## src/rtl/pig_impact.sv

```systemverilog
// pig_impact: turns per-frame bird/pig pixel overlap into a one-shot
// directional impulse for the pig stage, followed by a frame cooldown.
module pig_impact #(
    parameter logic [11:0]        THRESH   = 12'd8,
    parameter logic signed [16:0] PUSH     = 17'sd64,
    parameter logic [3:0]         COOLDOWN = 4'd15
) (
    input  logic               clk,
    input  logic               rst,
    input  logic               vsync,
    input  logic [1:0]         game_state,
    input  logic               bird,
    input  logic               pig,
    input  logic [3:0]         pig_dir,
    input  logic signed [16:0] bird_vx,
    input  logic signed [16:0] bird_vy,
    output logic signed [16:0] pig_force_x,
    output logic signed [16:0] pig_force_y,
    output logic               hit,
    output logic [7:0]         hit_count
);

    typedef enum logic [1:0] {IDLE, ARMED, COOL} state_t;

    state_t             state_q;
    logic [11:0]        tot_q, lft_q, top_q, ctr_q;
    logic [11:0]        tot_d, lft_d, top_d, ctr_d;
    logic [3:0]         cool_q;
    logic signed [16:0] fx_q, fy_q;
    logic signed [16:0] fx_d, fy_d;
    logic               hit_q;
    logic [7:0]         hit_count_q;
    logic               clr, ov, x_pos, y_pos, full;

    function automatic logic [11:0] sat_inc(input logic [11:0] c,
                                            input logic en);
        return (en && c != 12'hFFF) ? c + 12'd1 : c;
    endfunction

    // 18-bit sum so the full-speed case can exceed 17 bits before clamping
    function automatic logic signed [16:0] impulse(
        input logic signed [16:0] v,
        input logic               pos,
        input logic               fullv
    );
        logic signed [17:0] base, push, sum;
        base = fullv ? {v[16], v} : {v[16], v >>> 1};
        push = {PUSH[16], PUSH};
        sum  = pos ? base + push : base - push;
        if (sum > 18'sd65535)
            sum = 18'sd65535;
        else if (sum < -18'sd65535)
            sum = -18'sd65535;
        return sum[16:0];
    endfunction

    assign clr = rst || (game_state == 2'd0) || vsync;
    assign ov  = bird & pig;

    always_comb begin
        tot_d = '0;
        lft_d = '0;
        top_d = '0;
        ctr_d = '0;
        if (!clr) begin
            tot_d = sat_inc(tot_q, ov);
            lft_d = sat_inc(lft_q, ov & ~pig_dir[1]);
            top_d = sat_inc(top_q, ov & ~pig_dir[0]);
            ctr_d = sat_inc(ctr_q, ov & pig_dir[3] & pig_dir[2]);
        end
    end

    always_ff @(posedge clk) begin
        tot_q <= tot_d;
        lft_q <= lft_d;
        top_q <= top_d;
        ctr_q <= ctr_d;
    end

    assign x_pos = {lft_q, 1'b0} > {1'b0, tot_q};
    assign y_pos = {top_q, 1'b0} > {1'b0, tot_q};
    assign full  = ctr_q >= (tot_q >> 1);
    assign fx_d  = impulse(bird_vx, x_pos, full);
    assign fy_d  = impulse(bird_vy, y_pos, full);

    always_ff @(posedge clk) begin
        hit_q <= 1'b0;
        if (rst) begin
            state_q     <= IDLE;
            cool_q      <= '0;
            fx_q        <= '0;
            fy_q        <= '0;
            hit_count_q <= '0;
        end else if (game_state == 2'd0) begin
            state_q <= IDLE;
            cool_q  <= '0;
            fx_q    <= '0;
            fy_q    <= '0;
        end else if (vsync) begin
            unique case (state_q)
                IDLE: begin
                    if (tot_q >= THRESH) begin
                        state_q     <= ARMED;
                        fx_q        <= fx_d;
                        fy_q        <= fy_d;
                        hit_q       <= 1'b1;
                        hit_count_q <= hit_count_q + 8'd1;
                    end
                end
                ARMED: begin
                    state_q <= COOL;
                    fx_q    <= '0;
                    fy_q    <= '0;
                    cool_q  <= COOLDOWN;
                end
                COOL: begin
                    if (cool_q == 4'd0)
                        state_q <= IDLE;
                    else
                        cool_q <= cool_q - 4'd1;
                end
                default: state_q <= IDLE;
            endcase
        end
    end

    assign pig_force_x = fx_q;
    assign pig_force_y = fy_q;
    assign hit         = hit_q;
    assign hit_count   = hit_count_q;

endmodule
```

## config.mk

```make
export PLATFORM = asap7
export DESIGN_NAME = pig_impact
export DESIGN_NICKNAME = d
export VERILOG_FILES = /design/src/rtl/pig_impact.sv
export SDC_FILE = /design/constraint.sdc
export NUM_CORES = 1
export LEC_CHECK = 0
export ABC_AREA = 0
export BUFFER_PORTS_ARGS = -buffer_cell BUFx2_ASAP7_75t_R
export CORE_MARGIN = 2.5
export CORE_UTILIZATION = 35
export CORNER = BC
export CTS_CLUSTER_SIZE = 14
export DETAILED_ROUTE_END_ITERATION = 7
export GPL_TIMING_DRIVEN = 0
export PLACE_DENSITY_LB_ADDON = 0.2
export REMOVE_ABC_BUFFERS = 1
export SETUP_SLACK_MARGIN = 30.0
export SKIP_CTS_REPAIR_TIMING = 1
export SLEW_MARGIN = 20
export SYNTH_ARGS = -nofsm -noshare
export SYNTH_HDL_FRONTEND = slang
export SYNTH_SLANG_ARGS = --single-unit
export TNS_END_PERCENT = 30
```

## constraint.sdc

```tcl
# times in ps, capacitances in fF
create_clock -name clk -period 490 [get_ports clk]
set_input_delay 49 -clock clk [delete_from_list [all_inputs] [get_ports clk]]
set_output_delay 49 -clock clk [all_outputs]
set_load 5 [all_outputs]
```

# After elaboration in Yosys (flattened, before gate mapping)
# Cells that the tools add are included.
# totals
in_bits	45
out_inout_bits	43
regBits	97
# op_classes
reduce_logical	17
n_mux	18
add_sub_neg	10
n_bitwise	10
n_eq_ne	9
magnitude_cmp	8
# op_table
operator	count
$mux W17	6
$pmux W17 S2	2
$add A12 B1 Y12 const B	4
$ne A12 B12 Y1 const B	4
$add A17 B8 Y18 const B	2
$gt A18 B17 Y1 const B	2
$lt A18 B17 Y1 const B	2
$mux W18	2
$sub A17 B8 Y18 const B	2
$mux W16	2
$gt A13 B12 Y1	2
$ge A12 B11 Y1	1
$ge A12 B4 Y1 const B	1
$reduce_and A3 Y1	3
$add A8 B1 Y8 const B	1
$pmux W4 S2	1
$ne A2 B2 Y1 const B	3
$pmux W2 S3	1
$and A1 B1 Y1	5
$not A1 Y1	5
$logic_and A1 B1 Y1	4
$logic_not A2 Y1	2
$logic_not A4 Y1	1
$mux W2	2
10 further kinds	12

# Depth between registers and ports, before layout
# Gate-level depths: netlist of the first run.
# logic_depth
ltp_word	9
ltp_mapped	24
ltp_nobuf	20

# Worst setup path before layout of the first run
# Ideal clock, no wire load.
# synth_timing
path_type	register to register
from	reg tot_q[11]
to	reg fx_q[10], in the netlist pig_force_x[10]
path_stages_with_launch	23
period_less_slack_ps	520.4
setup_ps	10.1
arrival_time_ps	510.3
required_time_ps	479.9
n_path_buf	2
path_slack_ps	-30.4
cell_sequence	DFFHQNx1 -> INVx2 -> OA21x2 -> AND3x4 -> AOI21x1 -> BUFx6f -> AND2x2 -> AOI21x1 -> INVx1 -> FAx1 -> INVx1 -> AO22x1 -> OA21x2 -> OA21x2 -> FAx1 -> INVx1 -> OR3x1 -> AO21x1 -> OR4x1 -> OR5x1 -> AND3x2 -> BUFx6f -> OA211x2
# synth_via
elab_chain_len	9
# synth_rtl
element	line_no	text
start: declaration	26	logic [11:0] tot_q, lft_q, top_q, ctr_q;
start signal: assignment	74	tot_q <= tot_d;
$ge A12 B11 Y1	82	assign full = ctr_q >= (tot_q >> 1);
$mux W16	47	base = fullv ? {v[16], v} : {v[16], v >>> 1};
$sub A17 B8 Y18 or $add A17 B8 Y18 (tied branches)	49	sum = pos ? base + push : base - push;
$mux W18	49	
$lt A18 B17 Y1	52	else if (sum < -18'sd65535)
$mux W17	52	
$mux W17	50	if (sum > 18'sd65535)
$mux W17	102	if (tot_q >= THRESH) begin
$pmux W17 S2	100	unique case (state_q)
end signal: assignment	97	fx_q <= '0;
end signal: assignment	104	fx_q <= fx_d;
end signal: assignment	112	fx_q <= '0;
end: declaration	29	logic signed [16:0] fx_q, fy_q;
# Parallel ways exist; a longest one is shown, timed or not. The select of a mux whose other input is x is not followed.
# A chain may end at the register's enable or synchronous reset.

# Worst setup path in the final report of the first run
# layout_timing
from	reg tot_q[11]
to	reg fx_q[12], in the netlist pig_force_x[12]
# Same word-level chain as after synthesis.

==> reports/qor.yml, run 1 <==
syn_avg_cell_area_sq_um: 0.122
place_congestion: 0.542
drc: 0
synth-seq-cells: 97
rr_endpoint: "pig_force_x[12]$_SDFFE_PP0P_"
powerDensity_mw_per_mm2: 5420
die_area_sq_um: 500
numCtsBuffers: 9
finalHoldViolCount: 0
area_growth_pct: 16.1
crit_start: "tot_q[11]$_SDFFE_PP0P_"
worst_slack_ps: -12.8
cp_top_family: "compound AO/OA/AOI/OAI gates"
maxSlewViolCount: 0
ir_worst_vdd_v: 0.00203
root_buffer: "BUFx4"
max_stage_delay_ps: 53
setup_viol: 16
path_cells: "BUFx3 -> OA222x2 -> AND3x4 -> AOI21x1 -> BUFx12 -> AND2x4 -> AOI21x1 -> INVx2 -> FAx1 -> INVx1 -> AO22x2 -> OA21x2 -> OA21x2 -> FAx1 -> BUFx3 -> INVx2 -> OR3x1 -> AO21x1 -> OR4x1 -> OR5x1 -> AND3x4 -> OA211x2"
r2r_slack_ps: -13
m4_wirelength_microns: 171
slew_headroom: 0.254
cp_num_buf_inv: 6
drt_pass1_iterations: 4
switching_share: 0.246
fin_crit_sh: 1.03
port_buffers: 87
cts_num_sinks: 97
grt_max_degree: 43
synth_flop_cell: "DFFHQNx1"
vias_per_cell: 7.37
overflow: 0
syn_inst: 863
max_freq_mhz: 1990
worst_hold_path_type: "input pin to flip-flop"
std_cell_rows: 63
start_util: 0.359
grt_usage: 0.0563
p_leak_nw: 92.3
die-height_microns: 22.4
p_int_uw: 501
cp-start-kind: "flip-flop"
routedWlPerCell_microns: 2.29
die_w_microns: 22.4
io_pins: 88
clk_pin_slew_ps: 23
fin_nets: 1053
clock_power_share: 0.386
synth_warnings: 1
finalCriticalPeriod_ps: 503
maxCapViolations: 0
worst-r2r-cell-count: 22
route.layer.m2.wl_mm: 1.15
combPwrFrac: 0.168
grt_pass1_vias: 6956
cp_slowest_cell: "DFFHQNx2"
violations: "setup timing"
sequentialPowerShare: 0.446
r2r-start: "tot_q[11]$_SDFFE_PP0P_"
worst_ep_arrival_time_ps: 552
drt_iter0_markers: 152
final_util: 0.417
cts_tree: "done"
critPathKind: "flip-flop to flip-flop"
cp.depth: 22
dr_total_vias: 8370
synth_async_sr_flop_share: 0
routed_wl_mm: 2.60
netlist_area_sq_um: 106
grt_pass1_wl_mm: 3.69
clkLatencyLatePin_ps: 52
core_area_sq_um: 294
status: "complete, but fails checks"
skew_ps: 3.90
crit_path_end: "pig_force_x[12]$_SDFFE_PP0P_"
h-tree-depth: 3
cp-end-kind: "flip-flop"
switching_power_uw: 164
rsz0062_at_grt: "yes"
synth_seq_area_share: 0.268
path_max_fanout: 7
ys_types: 51
antennaDiodeCount: 0
worst_pin_slew_ps: 239
clockBufferDepth: 2
routed-wl-m3_mm: 1.20
worstPathRequired_ps: 539
antenna_left: 0
setup-tns-final_ps: -136
layout-drive-gt1-share: 0.456
place_hpwl_mm: 1.83
-- logic make-up (layout without fill, tap and decap cells) --
| group | after synthesis | in the layout | share of synthesized area |
|---|---|---|---|
| fa+ha+maj | 7 | 7 | 0.0115 |
| compound gates | 239 | 241 | 0.267 |
| xor+xnor | 54 | 54 | 0.0830 |
| flops | 97 | 97 | 0.268 |
| buf+inv | 155 | 295 | 0.0965 |
| simple gates | 311 | 315 | 0.274 |
-- state kept, by name, indices dropped and copies added (netlist names) --
signal       flops
cool_q           4
ctr_q           12
hit              1
hit_count        8
lft_q           12
pig_force_x     17
pig_force_y     17
state_q          2
top_q           12
tot_q           12
-- worst reg2reg max path, stage by stage (launching register included) --
cell and delay (ps):
DFFHQNx2 53, BUFx3 18, OA222x2 34, AND3x4 26, AOI21x1 16, BUFx12 25, AND2x4 20, AOI21x1 13
INVx2 10, FAx1 23, INVx1 18, AO22x2 24, OA21x2 17, OA21x2 18, FAx1 16, BUFx3 20
INVx2 6, OR3x1 20, AO21x1 16, OR4x1 22, OR5x1 36, AND3x4 28, OA211x2 24
-- layer usage --
layer  vias up  part of all wire  GRT usage
M4          53             0.066     0.0116
M7           -                 0          0
M5           0             0.032     0.0180
M6           0                 0          0
M1        3327                 -          -
M2        4589              0.44      0.139
M3         401              0.46      0.105
-- worst min path at each step --
stage,endpoint,slack [ps],cells past startpoint,from
5_1_grt,cool_q[3]$_SDFFE_PP0P_,16,3,rst
2_1_floorplan,tot_q[11]$_SDFFE_PP0P_,46,1,tot_q[11]$_SDFFE_PP0P_
3_3_place_gp,pig_force_x[0]$_SDFFE_PP0P_,43,2,pig_force_x[0]$_SDFFE_PP0P_
6_report,cool_q[3]$_SDFFE_PP0P_,19,3,rst
4_1_cts,cool_q[3]$_SDFFE_PP0P_,17,3,rst
3_5_place_dp,pig_force_x[1]$_SDFFE_PP0P_,43,2,pig_force_x[1]$_SDFFE_PP0P_
-- Yosys cell counts, drive strengths merged (3+ instances only) --
cell	n	area, sq um
AND5	3	0.350
FA	4	0.816
AOI211	5	0.875
NOR3	3	0.481
AO21	56	4.94
OA22	4	0.583
NOR2	19	1.66
MAJ	3	0.394
AO22	14	1.84
OA21	48	4.90
AND3	67	6.04
AOI22	4	0.583
OA31	6	1.31
AND2	36	3.21
BUF	52	5.47
AO32	16	1.88
INV	103	4.72
AOI21	11	1.28
OR5	20	2.33
OR3	44	3.85
OAI21	24	2.80
AO221	7	1.02
OA211	29	3.38
OR4	18	1.84
DFFHQN	97	28.3
AO31	4	0.933
NAND2	51	4.46
OAI22	5	0.729
XNOR2	48	7.79
XOR2	6	0.977
OR2	37	3.24
AND4	11	1.12
-- cell usage in the layout, fill, tap and decap left out, types with 24 or more instances in the layout --
cell,n
AND2x2,34
AND3x1,62
AO21x1,53
BUFx2,88
BUFx3,79
DFFHQNx1,82
INVx1,88
NAND2x1,51
OA211x2,29
OA21x2,48
OAI21x1,24
OR2x2,37
OR3x1,43
XNOR2x2,42
-- layout make-up --
type / count / area (sq um)
clock buffer: 16 / 2.73
fill: 1485 / 171
inverter: 103 / 4.87
multi-input combinational: 617 / 68.2
sequential: 97 / 28.5
tap: 126 / 3.67
timing repair buffer: 176 / 14.6
-- through the flow --
step	area (sq um)	setup WS, ps	hold WS, ps	instances	total power, mW
floorplan	100	-98.1	45.9	811	0.387
global placement	110	-203	43.3	1024	0.410
detailed placement	110	-203	43.4	1025	0.410
CTS	113	-199	16.7	1041	0.659
global route	123	-25.8	16.0	1135	0.682
finish	123	-12.8	19.1	1135	0.665
-- power groups by stage --
stage / Combinational (mW) / Clock, mW / Sequential [mW]
3_5_place_dp: 0.101 / 0 / 0.309
6_report: 0.112 / 0.256 / 0.297
4_1_cts: 0.101 / 0.261 / 0.297
5_1_grt: 0.117 / 0.269 / 0.297
3_3_place_gp: 0.101 / 0 / 0.309
2_1_floorplan: 0.0776 / 0 / 0.309
Note: power is estimated with default switching activity, not from simulation.
==> run 2, diff against run 1 <==
--- a/config.mk
+++ b/config.mk
@@ -7,11 +7,12 @@
 export LEC_CHECK = 0
 export ABC_AREA = 0
 export BUFFER_PORTS_ARGS = -buffer_cell BUFx2_ASAP7_75t_R
-export CORE_MARGIN = 2.5
+export CORE_MARGIN = 2
 export CORE_UTILIZATION = 35
 export CORNER = BC
 export CTS_CLUSTER_SIZE = 14
 export DETAILED_ROUTE_END_ITERATION = 7
+export GPL_ROUTABILITY_DRIVEN = 0
 export GPL_TIMING_DRIVEN = 0
 export PLACE_DENSITY_LB_ADDON = 0.2
 export REMOVE_ABC_BUFFERS = 1
==> reports/qor.yml, run 2 (synthesis gave the netlist of run 1 again) <==
cp_slowest_cell: "DFFHQNx1"
combPwrFrac: 0.182  # +0.014
grt_max_degree: 43  # unchanged
grt_pass1_vias: 6894  # -0.89%
core_area_sq_um: 294  # unchanged
std_cell_rows: 63  # unchanged
switching_power_uw: 166  # +1.2%
p_leak_nw: 92.2  # -0.12%
start_util: 0.359  # unchanged
drt_pass1_iterations: 4  # unchanged
routedWlPerCell_microns: 2.24  # -2.2%
antenna_left: 0  # unchanged
layout-drive-gt1-share: 0.459  # +0.00268
root_buffer: "BUFx4"
status: "complete, but fails checks"
die_area_sq_um: 457  # -8.7%
place_inst: 1025  # unchanged
p_int_uw: 460  # -8.3%
finalCriticalPeriod_ps: 501  # -1.52 ps
rsz0062_at_grt: "yes"
numCtsBuffers: 9  # unchanged
max_freq_mhz: 1990  # +0.30%
ir_worst_vdd_v: 0.00292  # +43%
cts_tree: "done"
h-tree-depth: 3  # unchanged
clk_pin_slew_ps: 22  # about the same
worst_hold_path_type: "input pin to flip-flop"
antennaDiodeCount: 0  # unchanged
area_growth_pct: 16.0  # about the same
worst_ep_arrival_time_ps: 551  # about the same
overflow: 0  # unchanged
clkLatencyLatePin_ps: 52  # about the same
cp-end-kind: "flip-flop"
r2r_slack_ps: -11  # +2 ps
fin_crit_sh: 1.02  # -0.00310
switching_share: 0.265  # +0.0186
mostFrequentLayoutCell: "INVx1"
maxCapViolations: 0  # unchanged
final_cells: 1140  # +0.44%
vias_per_cell: 7.34  # -0.52%
place_hpwl_mm: 1.79  # -2.3%
grt_usage: 0.0611  # +0.00476
port_buffers: 87  # unchanged
powerDensity_mw_per_mm2: 5110  # -5.9%
dr_total_vias: 8363  # -0.084%
worst_slack_ps: -11.3  # +1.52 ps
drt_iter0_markers: 202  # +33%
worst-r2r-cell-count: 20  # -9.1%
clock_power_share: 0.343  # -0.043
drc: 0  # unchanged
cts_num_sinks: 97  # unchanged
max_stage_delay_ps: 49  # -5 ps
routed_wl_mm: 2.56  # -1.8%
critPathKind: "flip-flop to flip-flop"
skew_ps: 4.26  # +0.369 ps
layout.cells.most_common_list: "INVx1 (88), BUFx2 (87), BUFx3 (86)"
fin_nets: 1058  # +0.47%
finalHoldViolCount: 0  # unchanged
final_util: 0.417  # about the same
sequentialPowerShare: 0.474  # +0.028
grt_pass1_wl_mm: 3.66  # -0.84%
power_uw: 626  # -6.0%
slew_headroom: 0.267  # +0.0126
min_path_cells: 3  # unchanged
cp-start-kind: "flip-flop"
io_pins: 88  # unchanged
worstPathRequired_ps: 539  # about the same
path_common_cell: "AND3x4"
path_cells: "INVx2 -> OA222x2 -> AND3x4 -> AOI21x1 -> BUFx12 -> BUFx3 -> AND3x4 -> OR5x1 -> OR3x1 -> AO22x2 -> OA21x2 -> OA21x2 -> FAx1 -> INVx1 -> OR3x1 -> AO21x1 -> OR4x1 -> OR5x1 -> AND3x4 -> OA211x2"
path_max_fanout: 8  # +1
fin_worst_hold_slack_ps: 19.6  # +0.570 ps
maxSlewViolCount: 0  # unchanged
place_ws_ps: -205  # -1.95 ps
setup_viol: 24  # +8
worst_pin_slew_ps: 235  # -4.04 ps
clockBufferDepth: 2  # unchanged
die_w_microns: 21.4  # -4.5%
die-height_microns: 21.4  # -4.5%
violations: "setup timing"
-- run 2: routing by layer --
layer  GRT usage  wire [microns]  vias to the layer above
M1             -               -                     3337
M2         0.152            1120                     4623
M3         0.116            1220                      345
M4        0.0131             141                       56
M5        0.0151              68                        2
M6             0               1                        0
M7             0               0                        -
-- run 2: final cells by class --
type / instances / area, sq um
Fill cell: 1565 / 171
Multi-Input combinational cell: 617 / 68.2
Sequential cell: 97 / 28.5
Timing Repair Buffer: 181 / 15.0
Inverter: 103 / 4.90
Tap cell: 126 / 3.67
Clock buffer: 15 / 2.06
Clock inverter: 1 / 0.117
-- run 2: worst paths after layout --
path | start | endpoint
setup / recovery | ctr_q[8]$_SDFFE_PP0P_ | pig_force_x[12]$_SDFFE_PP0P_
hold / removal | rst | cool_q[3]$_SDFFE_PP0P_
setup reg to reg | ctr_q[8]$_SDFFE_PP0P_ | pig_force_x[12]$_SDFFE_PP0P_
hold reg to reg | pig_force_x[4]$_SDFFE_PP0P_ | pig_force_x[4]$_SDFFE_PP0P_
-- run 2: power by group through the flow --
stage | combinational [mW] | clock, mW | sequential (mW)
finish | 0.114 | 0.215 | 0.297
global route | 0.119 | 0.226 | 0.297
CTS | 0.101 | 0.219 | 0.297
detailed placement | 0.101 | 0 | 0.309
global placement | 0.101 | 0 | 0.309
floorplan | 0.0776 | 0 | 0.309
-- run 2: critical path: cells and delay by family (launching register included) --
| family | cells | cell delay, ps |
|---|---|---|
| flops | 1 | 49 |
| compound gates | 7 | 149 |
| buf+inv | 4 | 66 |
| fa+ha+maj | 1 | 23 |
| simple gates | 8 | 207 |
-- run 2: stage by stage --
stage               setup TNS, ps  cell area, sq um
CTS                         -5601               113
finish                       -192               123
global placement            -5700               110
detailed placement          -5729               110
floorplan                   -2716               100
global route                 -521               123
==> run 3, diff against run 2 <==
--- a/config.mk
+++ b/config.mk
@@ -7,6 +7,8 @@
 export LEC_CHECK = 0
 export ABC_AREA = 0
 export BUFFER_PORTS_ARGS = -buffer_cell BUFx2_ASAP7_75t_R
+export CELL_PAD_IN_SITES_DETAIL_PLACEMENT = 1
+export CELL_PAD_IN_SITES_GLOBAL_PLACEMENT = 1
 export CORE_MARGIN = 2
 export CORE_UTILIZATION = 35
 export CORNER = BC
==> reports/qor.yml, run 3 (synthesis gave the netlist of run 1 again) <==
path_cells: "BUFx3 -> BUFx3 -> OAI22x1 -> AO32x2 -> AO21x2 -> BUFx6f -> OA21x2 -> AOI21x1 -> INVx2 -> FAx1 -> INVx1 -> AO22x2 -> OA21x2 -> OA21x2 -> FAx1 -> BUFx3 -> INVx2 -> OR3x1 -> AO21x1 -> OR4x1 -> OR5x1 -> AND3x4 -> OA211x2"
finalCriticalPeriod_ps: 494  # -7.60 ps
worst_slack_ps: -3.72  # +7.60 ps
vias_per_cell: 7.24  # -1.3%
overflow: 0  # unchanged
grt_usage: 0.0641  # +0.00308
dr_total_vias: 8431  # +0.81%
powerDensity_mw_per_mm2: 4960  # -2.9%
die-height_microns: 21.4  # unchanged
fin_crit_sh: 1.01  # -0.0155
fin_nets: 1082  # +2.3%
core_area_sq_um: 294  # unchanged
maxSlewViolCount: 0  # unchanged
violations: "setup timing"
start_util: 0.359  # unchanged
finalHoldViolCount: 0  # unchanged
multi_input_area_sq_um: 68.3  # about the same
routedWlPerCell_microns: 2.31  # +2.9%
sequentialPowerShare: 0.479  # +0.005
skew_ps: 4.70  # +0.435 ps
antenna_left: 0  # unchanged
postLayoutCellArea_sq_um: 125  # +2.1%
cp-end-kind: "flip-flop"
p_int_uw: 449  # -2.3%
cts_num_sinks: 97  # unchanged
max_stage_delay_ps: 54  # +5 ps
worst_pin_slew_ps: 233  # -1.47 ps
grt_pass1_wl_mm: 3.83  # +4.6%
clk_pin_slew_ps: 25  # +3 ps
io_pins: 88  # unchanged
seqCellArea_sq_um: 28.5  # unchanged
maxCapViolations: 0  # unchanged
nFillCells: 1938  # +24%
worst_hold_path_type: "input pin to flip-flop"
place_hpwl_mm: 1.90  # +6.0%
drt_pass1_iterations: 4  # unchanged
max_freq_mhz: 2030  # +1.5%
mostFrequentLayoutCell: "BUFx3"
cp-start-kind: "flip-flop"
worstPathRequired_ps: 540  # about the same
place_ws_ps: -207  # -1.92 ps
drc: 0  # unchanged
routed_wl_mm: 2.69  # +5.1%
p_leak_nw: 95.5  # +3.6%
port_buffers: 87  # unchanged
setup_viol: 16  # -33%
critPathKind: "flip-flop to flip-flop"
cp_slowest_cell: "DFFHQNx2"
h-tree-depth: 3  # unchanged
slew_headroom: 0.272  # +0.00459
cts_tree: "done"
std_cell_rows: 63  # unchanged
layout.cells.most_common_list: "BUFx3 (103), BUFx2 (89), INVx1 (88)"
grt_max_degree: 43  # unchanged
numCtsBuffers: 9  # unchanged
ir_worst_vdd_v: 0.00167  # -43%
rsz0062_at_grt: "yes"
drt_iter0_markers: 156  # -23%
clock_power_share: 0.332  # -0.011
combPwrFrac: 0.189  # +0.007
worst_ep_arrival_time_ps: 544  # -7 ps
switching_power_uw: 170  # +2.8%
grt_pass1_vias: 7336  # +6.4%
area_growth_pct: 18.4
path_max_fanout: 7  # -1
layout-drive-gt1-share: 0.472  # +0.0135
placed_cell_area_sq_um: 110  # unchanged
clockBufferDepth: 2  # unchanged
switching_share: 0.275  # +0.00998
status: "complete, but fails checks"
clkLatencyLatePin_ps: 53  # about the same
antennaDiodeCount: 0  # unchanged
fin_worst_hold_slack_ps: 20.5  # +0.863 ps
die_area_sq_um: 457  # unchanged
root_buffer: "BUFx4"
die_w_microns: 21.4  # unchanged
run 3: critical path, delay by kind of cell, from the launching register on:
family          cells  cell delay [ps]
simple gates        4              104
buf+inv             7               93
flops               1               54
compound gates     10              200
fa+ha+maj           2               35
run 3: final cells by class:
class                           count  area share
Multi-Input combinational cell    616       0.546
Sequential cell                    97       0.228
Clock buffer                       12      0.0133
Inverter                          103      0.0389
Timing Repair Buffer              205       0.139
Timing Repair inverter              1    0.000466
Tap cell                          126      0.0294
Clock inverter                      4     0.00455
run 3: final timing paths:
check | from | end | slack [ps] | cells past startpoint
setup / recovery | ctr_q[5]$_SDFFE_PP0P_ | pig_force_x[9]$_SDFFE_PP0P_ | -4 | 23
hold / removal | pig_dir[0] | top_q[0]$_SDFFE_PP0P_ | 20 | 4
setup reg to reg | ctr_q[5]$_SDFFE_PP0P_ | pig_force_x[9]$_SDFFE_PP0P_ | -4 | 23
hold reg to reg | pig_force_x[0]$_SDFFE_PP0P_ | pig_force_x[0]$_SDFFE_PP0P_ | 44 | 2
run 3: per-layer routing:
layer	wire length [microns]	GRT usage
M7	0	0
M6	0	0
M5	69	0.0154
M4	147	0.0138
M3	1310	0.128
M2	1160	0.153
run 3: power groups by stage:
stage / Clock [mW] / Combinational [mW] / Sequential [mW]
after floorplan: 0 / 0.0776 / 0.309
after global placement: 0 / 0.102 / 0.309
after detailed placement: 0 / 0.102 / 0.309
after CTS: 0.211 / 0.102 / 0.297
after global routing: 0.219 / 0.122 / 0.297
final: 0.206 / 0.117 / 0.297
run 3: metrics by stage:
stage / power [mW] / setup TNS (ps) / instances / util
after detailed placement: 0.411 / -5775 / 1025 / 0.375
after CTS: 0.609 / -5620 / 1041 / 0.383
final: 0.620 / -28.8 / 1164 / 0.425
after global routing: 0.637 / -393 / 1164 / 0.425
after global placement: 0.411 / -6012 / 1024 / 0.375
after floorplan: 0.387 / -2716 / 811 / -
